### config.mk
export PLATFORM = ihp-sg13g2
export DESIGN_NAME = video_in_buf_ctrl
export DESIGN_NICKNAME = d
export VERILOG_FILES = /design/src/rtl/video_in_buf_ctrl.sv
export SDC_FILE = /design/constraint.sdc
export NUM_CORES = 1
export LEC_CHECK = 0
export ABC_AREA = 1
export BUFFER_PORTS_ARGS = -buffer_cell sg13g2_buf_2
export CAP_MARGIN = 20
export CORE_MARGIN = 20
export CORE_UTILIZATION = 47
export DETAILED_ROUTE_END_ITERATION = 12
export GPL_TIMING_DRIVEN = 0
export PLACE_DENSITY_LB_ADDON = 0.12
export SYNTH_ARGS = -nofsm -noshare
export SYNTH_HDL_FRONTEND = slang
export SYNTH_SLANG_ARGS = --single-unit
export TNS_END_PERCENT = 1
### constraint.sdc
create_clock -name clk -period 1.7 [get_ports clk]
set_clock_uncertainty 0.2 [all_clocks]
set_input_delay 0 -clock clk [delete_from_list [all_inputs] [get_ports clk]]
set_output_delay 0 -clock clk [all_outputs]
set_load 0.05 [all_outputs]
### src/rtl/video_in_buf_ctrl.sv
// FIFO controller over an external dual-port RAM with a 2-entry prefetch output buffer.
// Optional synchronous flush port enabled by defining VIDEO_IN_BUF_FLUSH_EN.
module video_in_buf_ctrl #(
  parameter int ADDR_SIZE = 6,
  parameter int DATA_SIZE = 32
) (
  input  logic                   clk,
  input  logic                   reset,
`ifdef VIDEO_IN_BUF_FLUSH_EN
  input  logic                   flush,
`endif
  input  logic [DATA_SIZE-1:0]   in_data,
  input  logic                   in_valid,
  output logic                   in_ready,
  output logic [DATA_SIZE-1:0]   out_data,
  output logic                   out_valid,
  input  logic                   out_ready,
  output logic [ADDR_SIZE+1:0]   level,
  output logic [DATA_SIZE-1:0]   ram_data_in_A,
  output logic [ADDR_SIZE-1:0]   ram_addr_A,
  output logic                   ram_w_e_A,
  output logic [ADDR_SIZE-1:0]   ram_addr_B,
  input  logic [DATA_SIZE-1:0]   ram_data_out_B
);

  localparam int CNT_W = ADDR_SIZE + 1;
  localparam int LVL_W = ADDR_SIZE + 2;
  localparam logic [CNT_W-1:0]     DEPTH   = CNT_W'(2 ** ADDR_SIZE);
  localparam logic [CNT_W-1:0]     CNT_ONE = CNT_W'(1);
  localparam logic [ADDR_SIZE-1:0] PTR_ONE = ADDR_SIZE'(1);

  logic [ADDR_SIZE-1:0] wr_ptr;
  logic [ADDR_SIZE-1:0] rd_ptr;
  logic [ADDR_SIZE-1:0] last_addr_b;
  logic [CNT_W-1:0]     ram_count;
  logic                 fetch;
  logic [1:0]           obuf_count;
  logic                 obuf_head;
  logic [DATA_SIZE-1:0] obuf [2];

  logic       clr;
  logic       push;
  logic       pop;
  logic       issue;
  logic [2:0] occ;

`ifdef VIDEO_IN_BUF_FLUSH_EN
  assign clr = reset | flush;
`else
  assign clr = reset;
`endif

  assign in_ready      = ram_count < DEPTH;
  assign push          = in_valid & in_ready & ~clr;
  assign ram_w_e_A     = push;
  assign ram_addr_A    = wr_ptr;
  assign ram_data_in_A = in_data;

  assign out_valid = obuf_count != 2'd0;
  assign out_data  = obuf[obuf_head];
  assign pop       = out_valid & out_ready;

  // Prefetch only while the words already buffered or in flight, less this
  // cycle's pop, leave a free obuf slot for the returning read.
  assign occ   = {1'b0, obuf_count} + {2'b00, fetch};
  assign issue = (ram_count != '0) && (occ < (3'd2 + {2'b00, pop}));

  // RAM port B registers its address, so the read address is presented
  // combinationally in the issue cycle and held afterwards.
  assign ram_addr_B = issue ? rd_ptr : last_addr_b;

  assign level = LVL_W'(ram_count) + LVL_W'(fetch) + LVL_W'(obuf_count);

  always_ff @(posedge clk) begin
    if (clr) begin
      wr_ptr      <= '0;
      rd_ptr      <= '0;
      last_addr_b <= '0;
      ram_count   <= '0;
      fetch       <= 1'b0;
      obuf_count  <= 2'd0;
      obuf_head   <= 1'b0;
    end else begin
      if (push)
        wr_ptr <= wr_ptr + PTR_ONE;
      if (issue) begin
        rd_ptr      <= rd_ptr + PTR_ONE;
        last_addr_b <= rd_ptr;
      end
      case ({push, issue})
        2'b10:   ram_count <= ram_count + CNT_ONE;
        2'b01:   ram_count <= ram_count - CNT_ONE;
        default: ram_count <= ram_count;
      endcase
      fetch <= issue;
      if (pop)
        obuf_head <= ~obuf_head;
      obuf_count <= obuf_count + {1'b0, fetch} - {1'b0, pop};
    end
  end

  // Returning read lands at the tail; obuf holds at most one word whenever a
  // fetch returns, so the tail is the head slot or the one after it.
  always_ff @(posedge clk) begin
    if (fetch && !clr)
      obuf[obuf_head ^ obuf_count[0]] <= ram_data_out_B;
  end

endmodule

### Yosys cells after proc, flatten, opt, wreduce, memory -nomap -nowiden

Memory sizes are Yosys's and may differ from the RTL's. A register that Yosys moved wholly into a read port is not among the register bits.
Index checks and enable logic that the tools add are counted.
W data, S select, Z words.

| word-level totals | value |
|---|---|
| register bits after elaboration | 29 |
| bits of input ports | 68 |
| memories kept | 1 |
| memory bits (writable) | 64 |
| output and inout bits | 87 |
| word-level logic and storage cells | 40 |

| cells by class | value |
|---|---|
| equal/unequal tests | 2 |
| reductions and logical operators | 6 |
| bitwise logic cells | 6 |
| magnitude comparators | 2 |
| add/subtract/negate cells | 10 |
| mux-type cells | 6 |

Memories:

| name | depth | bits a word | rd ports | clocked after Yosys merged registers in | write ports | line | source |
|---|---|---|---|---|---|---|---|
| obuf | 2 | 32 | 1 | 1 | 1 | 39 | `logic [DATA_SIZE-1:0] obuf [2];` |

Operator list:

| operator | count |
|---|---|
| $pmux W7 S2 | 1 |
| $add A6 B1 Y6 const B | 2 |
| $add A7 B1 Y8 | 1 |
| $add A8 B2 Y8 | 1 |
| $add A7 B1 Y7 const B | 1 |
| $lt A7 B7 Y1 const B | 1 |
| $reduce_bool A7 Y1 | 1 |
| $sub A7 B1 Y7 const B | 1 |
| $mux W6 | 1 |
| $mux W1 | 4 |
| $reduce_bool A2 Y1 | 2 |
| $add A2 B1 Y3 | 1 |
| $add A2 B1 Y3 const A | 1 |
| $and A1 B1 Y1 | 3 |
| $lt A3 B3 Y1 | 1 |
| $add A2 B1 Y2 | 1 |
| $eq A2 B1 Y1 const B | 1 |
| $eq A2 B2 Y1 const B | 1 |
| $logic_and A1 B1 Y1 | 2 |
| $not A1 Y1 | 2 |
| $sub A2 B1 Y2 | 1 |
| $logic_not A1 Y1 | 1 |
| $xor A1 B1 Y1 | 1 |

### Logic depth before layout (Yosys ltp)

Gate-level depths: netlist of the first run.

| depth | value |
|---|---|
| depth after elaboration | 7 |
| gate-level depth with buffers | 17 |

### Least setup slack after synthesis of the first run

No wires, ideal clock.

| path | value |
|---|---|
| path kind | reg-to-reg |
| start point | register ram_count[6] |
| end point | register ram_count[6] |
| arrival | 1.628 ns |
| setup time | 0.119 ns |
| path slack | -0.247 ns |
| path buffers | 1 |
| stages on the path, launching flop included | 15 |
| clock period less this slack | 1.947 ns |
| cell sequence | dfrbpq_1 > nor3_1 > inv_1 > nand3_1 > buf_4 > inv_2 > nand2_1 > nand2_2 > nor3_2 > nand2_2 > nand2_2 > nand3_1 > nand2_1 > nand2_1 > nor2b_2 |

| on the way | value |
|---|---|
| word-level cells in the longest chain between the ends | 5 |
| elaborated cells on any way between the ends | 11 |

RTL lines:

| element | line | source |
|---|---|---|
| from (decl) | 35 | `logic [CNT_W-1:0] ram_count;` |
| from (signal assigned) | 91 | `2'b10: ram_count <= ram_count + CNT_ONE;` |
| from (signal assigned) | 92 | `2'b01: ram_count <= ram_count - CNT_ONE;` |
| from (signal assigned) | 93 | `default: ram_count <= ram_count;` |
| $lt A7 B7 Y1 (*) | 53 | `assign in_ready = ram_count < DEPTH;` |
| $and A1 B1 Y1 (*) (2 in a row) | 54 | `assign push = in_valid & in_ready & ~clr;` |
| named net ram_w_e_A | 21 | `output logic ram_w_e_A,` |
| $eq A2 B1 Y1 or $eq A2 B2 Y1 (tied branches) | 90 | `case ({push, issue})` |
| $pmux W7 S2 or $reduce_bool A2 Y1 (tied branches) | - |  |

The timed path passes the listed nets; every way through them passes the cells marked *.
A chain may end at the register's enable or synchronous reset.

### Worst setup path in the final report of the first run

| path | value |
|---|---|
| start point | register obuf_count[0] |
| end point | register ram_count[6] |

| on the way | value |
|---|---|
| word-level cells in the longest chain between the ends | 7 |
| elaborated cells on any way between the ends | 10 |

RTL lines:

| element | line | source |
|---|---|---|
| from (decl) | 37 | `logic [1:0] obuf_count;` |
| from (signal assigned) | 98 | `obuf_count <= obuf_count + {1'b0, fetch} - {1'b0, pop};` |
| $reduce_bool A2 Y1 | 59 | `assign out_valid = obuf_count != 2'd0;` |
| $and A1 B1 Y1 | 61 | `assign pop = out_valid & out_ready;` |
| $add A2 B1 Y3 | 66 | `assign issue = (ram_count != '0) && (occ < (3'd2 + {2'b00, pop}));` |
| $lt A3 B3 Y1 (*) | 66 |  |
| $logic_and A1 B1 Y1 (*) | 66 |  |
| $eq A2 B1 Y1 or $eq A2 B2 Y1 (tied branches) | 90 |  |
| $pmux W7 S2 or $reduce_bool A2 Y1 (tied branches) | - |  |

Mark *: on every way between the ends. The rest lies on a longest branch, timed or not.

==> results.md, run 1 <==
Worst setup path:
- The critical path data required time is 1710 ps.
- The worst setup path is captured at a flop.
- The origin of the critical flop-to-flop path is obuf_count[0].
- For the worst flop-to-flop path, the logic depth is 14.
- The register-to-register setup slack is -4 ps.
- In this run the worst path has a maximum fanout of 8.
- The endpoint identified for the worst register-to-register timing path is ram_count[6].
- The category of the most critical setup path is reg -> reg.
- STA puts the critical path data arrival time at 1720 ps.
- STA classifies the critical path startpoint as a flop.

STA:
- The max-fanout violation count is 1.
- The final number of max-transition violations is 0.
- Headroom to the max-slew limit came out at 0.912.
- The smallest clock period supported by the final layout is computed as 1700 ps.
- The portion of the clock cycle consumed by the worst path in the final layout is 1.00.
- In the final timing run, aggregate negative setup slack is -4.49 ps.
- The count of final hold-check violations was 0.
- Setup violations remaining at the end of the flow were counted as 1.
- For the pin with the worst max-slew slack, the measured transition is 221 ps.
- Setup repair after global routing could not meet its margin everywhere.
- The minimum setup slack in the final design is -4.49 ps.
- Final hold analysis gives a worst-case slack of 30.6 ps.
- The peak clock frequency supported by timing is 587 MHz.

Clocking:
- The clock sink count is 94.
- TritonCTS built the clock tree.
- The clock tree root driver cell is sg13g2_buf_4.
- The clock passes through at most 2 buffers.
- The number of buffers added by the clock tree synthesis step is 17.
- The maximum level of the CTS H-tree is 4.
- Clock-pin slew was measured on the worst setup and hold paths at 40 ps.
- For the worst-skew pair, the clock arrives at the later sink with an insertion delay of 330 ps.

Place:
- Input and output buffers added on the ports amount to 122.
- The total instance count after detailed placement is 766.
- The half-perimeter wire length after detailed placement is 13900 um.
- The placer congestion estimate is 0.559.

Synthesis:
- The portion of the post-synthesis area used by sequential elements is 0.545.
- The average instance in the mapped netlist occupies 16.0 um^2.
- The biggest area contributor in the post-synthesis netlist is sg13g2_dfrbpq_1.
- Of the post-synthesis cell area, the dominant cell type holds 0.545.
- The number of instances in the synthesized netlist is 528.
- The cell area that synthesis handed to floorplanning was 8440 um^2.
- Yosys attributes the largest share of cell area to sg13g2_dfrbpq_1 55%, sg13g2_o21ai_1 8.4%, sg13g2_nand2_1 7.7%.
- Synthesis instantiated 27 different standard cells from the library.
- For this run, the number of Yosys warnings is 1.
- After synthesis the netlist holds a flip-flop and latch count of 94.

Floorplanning:
- The die outline width is 174 um.
- The floorplan die area is 30300 um^2.
- The flow inserted 0 tap cells.
- The number of primary I/O pins is 155.
- For this configuration, the core starts out at a cell density of 0.492.
- The count of standard-cell rows is 34.
- The core region is 17100 um^2.
- The floorplan step set the die height to 174 um.

GRT:
- The first global-routing pass estimated 29300 um of wire.
- Entering global routing, the biggest net connects 17 pins.
- The total overflow left after global routing is 0.
- The initial antenna violation count came to 0.
- The total routing resource utilization after global routing is 0.0846.
- The via count of the first global-routing pass is 4409.

Min path:
- In this run the most critical hold path is launched from ram_data_out_B[6].
- The path class of the lowest-slack min-delay path is in -> reg.
- The endpoint of the worst hold-timing path is obuf[0][6].
- Along the worst hold path, the cell count comes to 4.

Layout:
- The count of placed standard cells in the final layout, fillers left out is 868.
- The number of antenna diodes in the final layout is 0.
- Leaving out fill and tap cells, the most frequent cells in the layout are 128 x sg13g2_buf_2, 94 x sg13g2_tiehi, 90 x sg13g2_dfrbpq_1, 85 x sg13g2_nand2_1, 78 x sg13g2_o21ai_1.
- The final core utilization is 0.712.
- The library cell used most frequently in the layout, excluding fill and tap cells, is sg13g2_buf_2.
- The share of layout cells above drive strength 1 is 0.220.
- The layout-stage area growth over the synthesis result is 44.6%.
- The number of nets at the end of the flow is 936.

Power and ir drop:
- Overall power consumption after layout is estimated at 9.56 mW.
- The static leakage is 394 nW.
- The worst IR drop on VDD is 16.6 mV.
- The power per unit of standard cell area is 783 nW/um^2.

Routing:
- The final layout contains routed wiring with a total length of 19200 um.
- In this run the remaining antenna-violating nets after routing total 0.
- The pre-antenna-repair detailed-routing pass consisted of 4 iterations.
- Dividing the detail-routed wire length by the instance count gives 22.1 um.
- The number of vias after detailed routing is 4210.
- For this run, design rule violations remaining after detail routing come to 0.
- After detailed routing, the number of vias per cell comes to 4.85.
- The DRC violation total after the first TritonRoute iteration is 190.

Status:
- The run finished, with violations left.
- The checks that failed: max-fanout violations, negative setup slack.

Run:
- The tool flagged a number of max-cap violations equal to 0.
[registers in the layout, indices dropped and copies added (netlist names), named ones only]
| signal | count |
|---|---|
| fetch | 1 |
| last_addr_b | 6 |
| obuf | 64 |
| obuf_count | 2 |
| obuf_head | 1 |
| ram_addr_A | 6 |
| ram_count | 7 |
| rd_ptr | 6 |
[power by group]
group | total (mW) | switching (mW) | internal (mW)
clock network | 1.25 | 0.536 | 0.713
logic | 3.86 | 2.39 | 1.47
registers | 4.45 | 0.300 | 4.15
[synth_stat cells (all sizes together)]
| cell | number |
|---|---|
| nor2 | 33 |
| nand4 | 3 |
| dfrbpq | 94 |
| mux2 | 32 |
| xor2 | 3 |
| xnor2 | 12 |
| nand2b | 2 |
| a21oi | 23 |
| tiehi | 1 |
| nor3 | 10 |
| nor2b | 7 |
| and2 | 1 |
| or2 | 1 |
| o21ai | 78 |
| inv | 64 |
| buf | 58 |
| nand3 | 8 |
| nand2 | 98 |
[cell families (layout without fill, tap and decap cells)]
kind of cell	after synthesis	after routing	share of synthesized area
flops	94	94	0.545
buf+inv	122	369	0.0965
simple gates	163	163	0.154
xor+xnor	15	15	0.0258
mux	32	32	0.0688
compound gates	101	101	0.109
other cells	1	94	0.000859
[per-stage QoR]
step | worst slack, ps | instance area [um^2]
2_1_floorplan | 29.4 | 9130
3_3_place_gp | -2.76 | 10200
3_5_place_dp | -205 | 10400
4_1_cts | 4.92 | 12100
5_1_grt | -104 | 12200
6_report | -4.49 | 12200
[metal layers]
layer   share of wire  wire (um)  track usage
Metal2           0.62      11900        0.241
Metal5        0.00016          3            0
Metal3           0.37       7010        0.113
Metal4          0.013        251            0
[how the worst max path moves through the flow]
| stage | startpoint | endpoint | slack (ps) | depth (start not counted) |
|---|---|---|---|---|
| floorplan | ram_count[6] | ram_count[6] | 30 | 14 |
| global placement | obuf_count[0] | ram_count[6] | -3 | 14 |
| detailed placement | obuf_count[0] | ram_count[6] | -210 | 15 |
| CTS | obuf_count[0] | level[6] | 5 | 10 |
| global route | obuf_count[0] | ram_count[6] | -100 | 14 |
| finish | obuf_count[0] | ram_count[6] | -4 | 14 |
[repair_timing]
action	4_1_cts	5_1_grt
hold endpoints to repair	114	0
hold buffers	68	0
setup buffers	9	6
gates resized for setup	18	27
pin swaps	8	12
setup endpoints to repair	14	89
[area by class of cell]
| class | instances | area [um^2] |
|---|---|---|
| clock buffers | 17 | 392 |
| fillers | 837 | 4940 |
| tie cells | 94 | 682 |
| clock inverters | 2 | 10.9 |
| plain buffers | 58 | 464 |
| inverters | 64 | 352 |
| flip-flops and latches | 94 | 4610 |
| multi-input cells | 311 | 3070 |
| repair buffers | 228 | 2630 |
[critical path, cell delays in order (launching register included)]
cell and delay (ps):
sg13g2_dfrbpq_2 230, sg13g2_xnor2_1 140, sg13g2_nand2_2 90, sg13g2_nand2_2 40, sg13g2_nand3_1 70, sg13g2_buf_4 100
sg13g2_buf_16 80, sg13g2_xnor2_1 130, sg13g2_nor3_2 160, sg13g2_nand2_2 70, sg13g2_nand2_2 40, sg13g2_nand3_1 70
sg13g2_nand2_1 50, sg13g2_nand2_2 50, sg13g2_nor2b_2 50
(Power assumes the default switching activity.)
==> inputs of run 2 (changes only) <==
--- a/config.mk
+++ b/config.mk
@@ -13,6 +13,7 @@
 export DETAILED_ROUTE_END_ITERATION = 12
 export GPL_TIMING_DRIVEN = 0
 export PLACE_DENSITY_LB_ADDON = 0.12
+export SKIP_CTS_REPAIR_TIMING = 1
 export SYNTH_ARGS = -nofsm -noshare
 export SYNTH_HDL_FRONTEND = slang
 export SYNTH_SLANG_ARGS = --single-unit
==> constraint.sdc (replaced) <==
create_clock -name clk -period 1.7 [get_ports clk]
set_clock_uncertainty 0.2 [all_clocks]
set_input_delay 0 -clock clk [delete_from_list [all_inputs] [get_ports clk]]
set_output_delay 0 -clock clk [all_outputs]
set_load 0.01 [all_outputs]
==> run 2 against run 1 <==
Compared with the run above:
- the run ends with max-fanout violations unresolved
- critical path depth increased by 2
- cell area decreased by 1.1%
- combinational power decreased by 25%
- largest cell class unchanged
- largest power group unchanged
==> results.md, run 2 (same netlist as run 1, synthesis figures left out) <==
Status:
- Run status: finished with violations (unchanged).
- Violations in the final reports: max-fanout violations (was max-fanout violations, negative setup slack).

Worst setup path:
- The most prevalent standard cell on the critical path is sg13g2_nand2_1 (was sg13g2_nand2_2).
- The critical path startpoint was ram_count[4] (was obuf_count[0]).
- The data arrival time of the critical path is 1710 ps (was 1720 ps).
- The category of the most critical setup path is reg -> reg (unchanged).
- The delay contributed by the slowest stage of the critical path is 190 ps (was 230 ps).
- The kind of start point of the critical path is a flop (unchanged).
- The cell at the slowest stage of the critical path was sg13g2_dfrbpq_1 (was sg13g2_dfrbpq_2).
- Critical Path, Cell by Cell: buf_8, inv_2, nand2_1, nor2_2, nor2_2, nand3_1, buf_4, buf_16, xnor2_1, nor3_2, nand2_2, nand2_2, nand3_1, nand2_1, nand2_1, nor2b_2 (was xnor2_1, nand2_2, nand2_2, nand3_1, buf_4, buf_16, xnor2_1, nor3_2, nand2_2, nand2_2, nand3_1, nand2_1, nand2_2, nor2b_2).
- The maximum fanout along the worst path is 8 (unchanged).
- The origin of the critical flop-to-flop path is ram_count[4] (was obuf_count[0]).
- The critical path data required time was 1720 ps (was 1710 ps).
- The critical path endpoint category is a flop (unchanged).

Routing:
- The detailed-route wire length per cell is 21.9 um (was 22.1 um).
- The DRC violation total after the first TritonRoute iteration is 213 (was 190).
- The length of routed wiring on Metal2 was 11600 um (was 11900 um).
- The Metal3 wire length is 7050 um (was 7010 um).
- The number of vias after detailed routing was 4181 (was 4210).
- The final routed wirelength across all metal layers is 18900 um (was 19200 um).
- The post-detailed-route count of antenna-violating nets is 0 (unchanged).
- The count of unresolved DRC violations after routing came to 0 (unchanged).
- The via-per-instance ratio came to 4.86 (was 4.85).
- The length of the first detailed-routing pass in iterations is 4 (unchanged).
- The sum of Metal4 wire segment lengths after detailed routing is 215 um (was 251 um).

Power and ir drop:
- The net switching power figure is 2.32 mW (was 3.23 mW).
- The sequential cell fraction of total power is 0.517 (was 0.465).
- The part of the total power dissipated in combinational logic is 0.337 (was 0.404).
- The switching portion of total power is 0.270 (was 0.337).
- The fraction of power consumed by the clock network is 0.146 (was 0.131).
- The internal power summed over all cells is 6.27 mW (was 6.34 mW).
- The static leakage was 401 nW (was 394 nW).
- The power per unit of standard cell area is 711 nW/um^2 (was 783 nW/um^2).
- The post-layout total power is 8.58 mW (was 9.56 mW).
- The worst IR drop on VDD came to 9.83 mV (was 16.6 mV).

Clocking:
- The clock sink count came to 94 (unchanged).
- The clock transition time at the flip-flop clock pins of the worst setup and hold paths is 30 ps (was 40 ps).
- The insertion delay of the later-clocked pin in the worst-skew pair is 330 ps (about the same).
- The CTS tree is built (unchanged).
- The number of buffers added by the clock tree synthesis step came to 17 (unchanged).
- The clock tree root driver cell is sg13g2_buf_4 (unchanged).
- The deepest clock path buffer count was 2 (unchanged).
- The maximum level of the CTS H-tree is 4 (unchanged).

Layout:
- The count of placed standard cells in the final layout, fillers left out is 861 (was 868).
- The number of nets at the end of the flow was 929 (was 936).
- Leading cell types in the layout, fill and taps excluded: 130 x sg13g2_buf_2, 94 x sg13g2_tiehi, 90 x sg13g2_dfrbpq_1, 88 x sg13g2_nand2_1, 78 x sg13g2_o21ai_1 (was 128 x sg13g2_buf_2, 94 x sg13g2_tiehi, 90 x sg13g2_dfrbpq_1, 85 x sg13g2_nand2_1, 78 x sg13g2_o21ai_1).
- The leading cell type in the layout, fill and taps excluded is sg13g2_buf_2 (unchanged).
- The share of layout cells above drive strength 1 came to 0.209 (was 0.220).
- The antenna diode count was 0 (unchanged).
- The number of flip-flops under the largest register name came to 64 (unchanged).
- The post-layout instance area is 12100 um^2 (was 12200 um^2).
- The layout-stage area growth over the synthesis result came to 43.0% (was 44.6%).
- The filler cell count is 844 (was 837).

Min path:
- The path class of the lowest-slack min-delay path is in -> reg (unchanged).
- The startpoint of the lowest-slack hold path is ram_data_out_B[29] (was ram_data_out_B[6]).

Place:
- The total instance count after detailed placement is 766 (unchanged).
- The placer congestion estimate was 0.557 (was 0.559).
- The placed instance area came to 10400 um^2 (about the same).
- The count of port buffers added during placement is 122 (unchanged).
- The half-perimeter wire length after detailed placement is 14200 um (was 13900 um).

GRT:
- The total routing resource utilization after global routing is 0.0778 (was 0.0846).
- The via count of the first global-routing pass is 4032 (was 4409).
- The remaining global-route overflow is 0 (unchanged).
- The pin count of the biggest net entering global routing is 17 (unchanged).
- The first-pass GRT wire length came to 26700 um (was 29300 um).
- The initial antenna violation count was 0 (unchanged).

STA:
- Unrepaired setup endpoints after global routing: yes (unchanged).
- The hold slack is 27.1 ps (was 30.6 ps).
- The clock period minus final worst setup slack was 1700 ps (about the same).
- The setup violation total in the final timing report is 0 (was 1).
- The worst max-slew margin expressed relative to the limit is 0.895 (was 0.912).
- The measured slew at the worst slew-check pin is 263 ps (was 221 ps).
- The final number of max-transition violations is 0 (unchanged).
- The max-fanout violation count is 1 (unchanged).
- The portion of the clock cycle consumed by the worst path in the final layout is 0.998 (was 1.00).
- The count of final hold-check violations is 0 (unchanged).
- The peak clock frequency supported by timing is 589 MHz (was 587 MHz).

Floorplanning:
- The number of primary I/O pins is 155 (unchanged).
- The floorplan die area is 30300 um^2 (unchanged).
- The die outline width was 174 um (unchanged).
- The count of standard-cell rows was 34 (unchanged).
- The number of tapcells is 0 (unchanged).
- The total core area is 17100 um^2 (unchanged).
- The effective utilization at floorplan is 0.492 (unchanged).
- The die boundary height is 174 um (unchanged).

Run:
- The max capacitance violation total is 0 (unchanged).
## run 2: changes by cell type in the layout (fill, tap and decap cells not counted)
cell	before	now
sg13g2_nand2_2	13	10
sg13g2_nor2_2	7	6
sg13g2_buf_8	20	19
sg13g2_buf_4	10	2
sg13g2_nand2_1	85	88
sg13g2_buf_2	128	130
sg13g2_nor2_1	26	27
sg13g2_a21oi_2	2	3
sg13g2_nor3_2	2	1
sg13g2_nor3_1	8	9
sg13g2_a21oi_1	21	20
## run 2: routing by layer
| metal | track usage | part of all wire | vias to the layer above |
|---|---|---|---|
| Metal5 | 0 | 0 | - |
| Metal3 | 0.109 | 0.37 | 38 |
| Metal2 | 0.215 | 0.62 | 1844 |
| Metal4 | 0 | 0.011 | 0 |
| Metal1 | - | - | 2299 |
## run 2: through the flow
step                      worst slack [ps]  setup TNS, ps  utilization
final                                 2.79              0        0.704
after global routing                  -130          -2730        0.704
after CTS                             -220          -1630        0.629
after detailed placement              -203           -765        0.606
after global placement              -0.821         -0.821        0.596
after floorplan                        129              0            -
## run 2: critical path, delay by kind of cell (launching register included)
| family | cells | cell delay, ps |
|---|---|---|
| buffers and inverters | 4 | 300 |
| and+or+nand+nor | 11 | 750 |
| xor gates and xnor gates | 1 | 140 |
| DFF | 1 | 190 |
## run 2: worst paths after layout
| path | to | slack [ps] | cells past startpoint |
|---|---|---|---|
| worst max-delay path | ram_count[6] | 3 | 16 |
| worst min-delay path | obuf[1][29] | 30 | 4 |
| worst max register to register | ram_count[6] | 3 | 16 |
| worst min register to register | obuf[0][9] | 90 | 2 |
## run 2: final cells by class
cell class / instances / area [um^2] / share of cell area
flip-flops and latches: 94 / 4610 / 0.382
multi-input cells: 311 / 3050 / 0.253
repair buffers: 221 / 2510 / 0.208
tie cells: 94 / 682 / 0.0565
plain buffers: 58 / 464 / 0.0385
clock buffers: 17 / 392 / 0.0325
inverters: 64 / 352 / 0.0292
clock inverters: 2 / 10.9 / 0.000902
## run 2: power by group through the flow
stage / Clock, mW / Combinational [mW] / Sequential, mW
floorplan: 0 / 1.72 / 4.38
global placement: 0 / 2.51 / 4.43
detailed placement: 0 / 2.64 / 4.46
CTS: 1.29 / 2.65 / 4.43
global route: 1.37 / 3.21 / 4.50
finish: 1.25 / 2.89 / 4.44
==> inputs of run 3 (changes only) <==
--- a/config.mk
+++ b/config.mk
@@ -9,7 +9,7 @@
 export BUFFER_PORTS_ARGS = -buffer_cell sg13g2_buf_2
 export CAP_MARGIN = 20
 export CORE_MARGIN = 20
-export CORE_UTILIZATION = 47
+export CORE_UTILIZATION = 30
 export DETAILED_ROUTE_END_ITERATION = 12
 export GPL_TIMING_DRIVEN = 0
 export PLACE_DENSITY_LB_ADDON = 0.12
==> run 3 against run 2 <==
Compared with the run above:
- wire length grew 9.4%
- the flow finishes with violations (negative hold slack, max-fanout violations)
- utilization shrank 25 points
- critical endpoint is now ram_count[5]
- flip-flop and latch count is the same
==> results.md, run 3 (same netlist as run 1, synthesis figures left out) <==
STA:
- The max-fanout violation count is 1 (unchanged).
- The measured slew at the worst slew-check pin was 262 ps (was 263 ps).
- The clock period minus final worst setup slack is 1680 ps (was 1700 ps).
- The hold slack is -21.4 ps (was 27.1 ps).
- Unrepaired setup endpoints after global routing: yes (unchanged).
- The peak clock frequency supported by timing came to 596 MHz (was 589 MHz).
- The minimum setup slack in the final design is 21.1 ps (was 2.79 ps).
- The setup violation total in the final timing report is 0 (unchanged).
- The final number of max-transition violations is 0 (unchanged).
- The worst max-slew margin expressed relative to the limit is 0.895 (about the same).
- The portion of the clock cycle consumed by the worst path in the final layout was 0.988 (was 0.998).
- The count of final hold-check violations is 5 (was 0).

Worst setup path:
- The most prevalent standard cell on the critical path is sg13g2_nand2_2 (was sg13g2_nand2_1).
- The dominant delay contributor by cell family on the critical path is simple AND/OR/NAND/NOR gates (unchanged).
- The delay contributed by the slowest stage of the critical path was 220 ps (was 190 ps).
- The critical path endpoint category is a flop (unchanged).
- The critical path data required time is 1680 ps (was 1720 ps).
- The critical path startpoint is obuf_count[0] (was ram_count[4]).
- The category of the most critical setup path is reg -> reg (unchanged).
- The endpoint of the lowest-slack register-to-register path was ram_count[5] (was ram_count[6]).
- The depth of the most critical reg-to-reg path was 14 (was 16).
- The combined buffer and inverter count along the critical path came to 2 (was 4).
- The data arrival time of the critical path was 1660 ps (was 1710 ps).
- The end of the critical path is ram_count[5] (was ram_count[6]).
- The kind of start point of the critical path is a flop (unchanged).
- The maximum fanout along the worst path is 8 (unchanged).
- The origin of the critical flop-to-flop path is obuf_count[0] (was ram_count[4]).
- The register-to-register setup slack is 20 ps (was 3 ps).
- Critical Path, Cell by Cell: xnor2_1, nand2_2, nand2_2, nand3_1, buf_8, nand2_2, a21oi_2, buf_1, nand2_1, nand4_1, nand3_1, nand2_1, nor2_1, nor2_1 (was buf_8, inv_2, nand2_1, nor2_2, nor2_2, nand3_1, buf_4, buf_16, xnor2_1, nor3_2, nand2_2, nand2_2, nand3_1, nand2_1, nand2_1, nor2b_2).
- The number of gates on the worst path with buffers counted is 14 (was 16).
- The cell at the slowest stage of the critical path is sg13g2_dfrbpq_2 (was sg13g2_dfrbpq_1).

Floorplanning:
- The floorplan die area is 43200 um^2 (was 30300 um^2).
- The die boundary height is 208 um (was 174 um).
- The die outline width was 208 um (was 174 um).
- The number of tapcells came to 0 (unchanged).
- The total core area is 27200 um^2 (was 17100 um^2).
- The effective utilization at floorplan is 0.310 (was 0.492).
- The count of standard-cell rows came to 43 (was 34).
- The number of primary I/O pins was 155 (unchanged).

Clocking:
- The clock transition time at the flip-flop clock pins of the worst setup and hold paths is 30 ps (about the same).
- The clock sink count was 94 (unchanged).
- The maximum level of the CTS H-tree is 4 (unchanged).
- The insertion delay of the later-clocked pin in the worst-skew pair is 300 ps (was 330 ps).
- The deepest clock path buffer count is 2 (unchanged).
- The clock tree root driver cell is sg13g2_buf_8 (was sg13g2_buf_4).
- The CTS tree is built (unchanged).
- The number of buffers added by the clock tree synthesis step is 17 (unchanged).

GRT:
- The Metal2 demand-to-capacity share in global routing was 0.153 (was 0.215).
- The initial antenna violation count is 0 (unchanged).
- The first-pass GRT wire length is 29000 um (was 26700 um).
- The via count of the first global-routing pass came to 4232 (was 4032).
- The Metal4 layer usage reported by global route is 0 (unchanged).
- The remaining global-route overflow is 0 (unchanged).
- The total routing resource utilization after global routing was 0.0608 (was 0.0778).
- The global-route track usage on Metal3 came to 0.0958 (was 0.109).
- The pin count of the biggest net entering global routing came to 17 (unchanged).
- The most used routing layer is Metal2 (unchanged).

Layout:
- The antenna diode count is 0 (unchanged).
- The number of nets at the end of the flow is 935 (was 929).
- The area of combinational cells with multiple inputs came to 3080 um^2 (was 3050 um^2).
- The count of placed standard cells in the final layout, fillers left out is 867 (was 861).
- The filler cell count is 1679 (was 844).
- The sequential cell area came to 4620 um^2 (was 4610 um^2).
- The share of layout cells above drive strength 1 came to 0.216 (was 0.209).
- The number of flip-flops under the largest register name is 64 (unchanged).
- The layout-stage area growth over the synthesis result is 47.9% (was 43.0%).
- Leading cell types in the layout, fill and taps excluded: 127 x sg13g2_buf_2, 94 x sg13g2_tiehi, 87 x sg13g2_dfrbpq_1, 83 x sg13g2_buf_1, 83 x sg13g2_nand2_1 (was 130 x sg13g2_buf_2, 94 x sg13g2_tiehi, 90 x sg13g2_dfrbpq_1, 88 x sg13g2_nand2_1, 78 x sg13g2_o21ai_1).
- The leading cell type in the layout, fill and taps excluded is sg13g2_buf_2 (unchanged).
- The post-layout instance area is 12500 um^2 (was 12100 um^2).

Routing:
- The count of unresolved DRC violations after routing is 0 (unchanged).
- The detailed-route wire length per cell is 23.9 um (was 21.9 um).
- The post-detailed-route count of antenna-violating nets came to 0 (unchanged).
- The DRC violation total after the first TritonRoute iteration is 117 (was 213).
- The via-per-instance ratio is 4.78 (was 4.86).
- The length of the first detailed-routing pass in iterations is 4 (unchanged).
- The number of vias after detailed routing was 4147 (was 4181).
- The final routed wirelength across all metal layers is 20700 um (was 18900 um).

Run:
- The max capacitance violation total was 0 (unchanged).

Power and ir drop:
- The static leakage is 999 nW (was 401 nW).
- The power per unit of standard cell area is 755 nW/um^2 (was 711 nW/um^2).
- The worst IR drop on VDD is 9.91 mV (was 9.83 mV).

Place:
- The count of port buffers added during placement came to 122 (unchanged).
- The placed instance area was 10400 um^2 (unchanged).
- The placement-stage worst setup slack is -221 ps (was -203 ps).
- The half-perimeter wire length after detailed placement was 16000 um (was 14200 um).
- The total instance count after detailed placement is 766 (unchanged).
- The placer congestion estimate is 0.528 (was 0.557).

Status:
- Run status: finished with violations (unchanged).
- Violations in the final reports: negative hold slack, max-fanout violations (was max-fanout violations).

Min path:
- The path class of the lowest-slack min-delay path is in -> reg (unchanged).
[run 3: cell count changes in the layout (fill, tap and decap cells not counted), sizes merged]
cell         before  now
buf             228  232
dlygate4sd3      68   70
[run 3: area by class of cell]
type / count / area share
flip-flops and latches: 94 / 0.370
clock buffers: 17 / 0.0600
inverters: 64 / 0.0282
clock inverters: 2 / 0.000872
plain buffers: 57 / 0.0359
tie cells: 94 / 0.0546
repair buffers: 228 / 0.204
multi-input cells: 311 / 0.246
[run 3: worst min path at each step]
stage | start | to | slack, ps | cells past startpoint
detailed placement | in_data[30] | ram_data_in_A[30] | -70 | 2
floorplan | reset | ram_w_e_A | -150 | 1
global placement | in_data[21] | ram_data_in_A[21] | -70 | 2
CTS | ram_data_out_B[6] | obuf[0][6] | -330 | 3
finish | reset | rd_ptr[5] | -20 | 6
global route | reset | ram_w_e_A | 3 | 3
[run 3: power by group]
group	total [mW]	internal [mW]	switching, mW
clock network	2.07	1.41	0.661
logic	2.91	1.39	1.52
registers	4.44	4.16	0.281
total	9.42	6.96	2.46
[run 3: worst reg2reg max path, stage delays in order, from the launching register on]
cell	delay, ps
sg13g2_dfrbpq_2	220
sg13g2_xnor2_1	130
sg13g2_nand2_2	80
sg13g2_nand2_2	40
sg13g2_nand3_1	140
sg13g2_buf_8	130
sg13g2_nand2_2	40
sg13g2_a21oi_2	90
sg13g2_buf_1	80
sg13g2_nand2_1	40
sg13g2_nand4_1	140
sg13g2_nand3_1	70
sg13g2_nand2_1	50
sg13g2_nor2_1	60
sg13g2_nor2_1	40
[run 3: metal layers]
layer / routed length [um] / vias to the layer above
Metal5: 0 / -
Metal3: 8200 / 16
Metal4: 27 / 0
Metal2: 12500 / 1818
Metal1: - / 2313
[run 3: through the flow]
stage	setup TNS [ps]	power [mW]	utilization
4_1_cts	-1100	9.26	0.410
3_3_place_gp	-39.1	7.02	0.376
3_5_place_dp	-768	7.15	0.382
5_1_grt	-360	9.98	0.459
2_1_floorplan	0	6.10	-
6_report	0	9.42	0.459
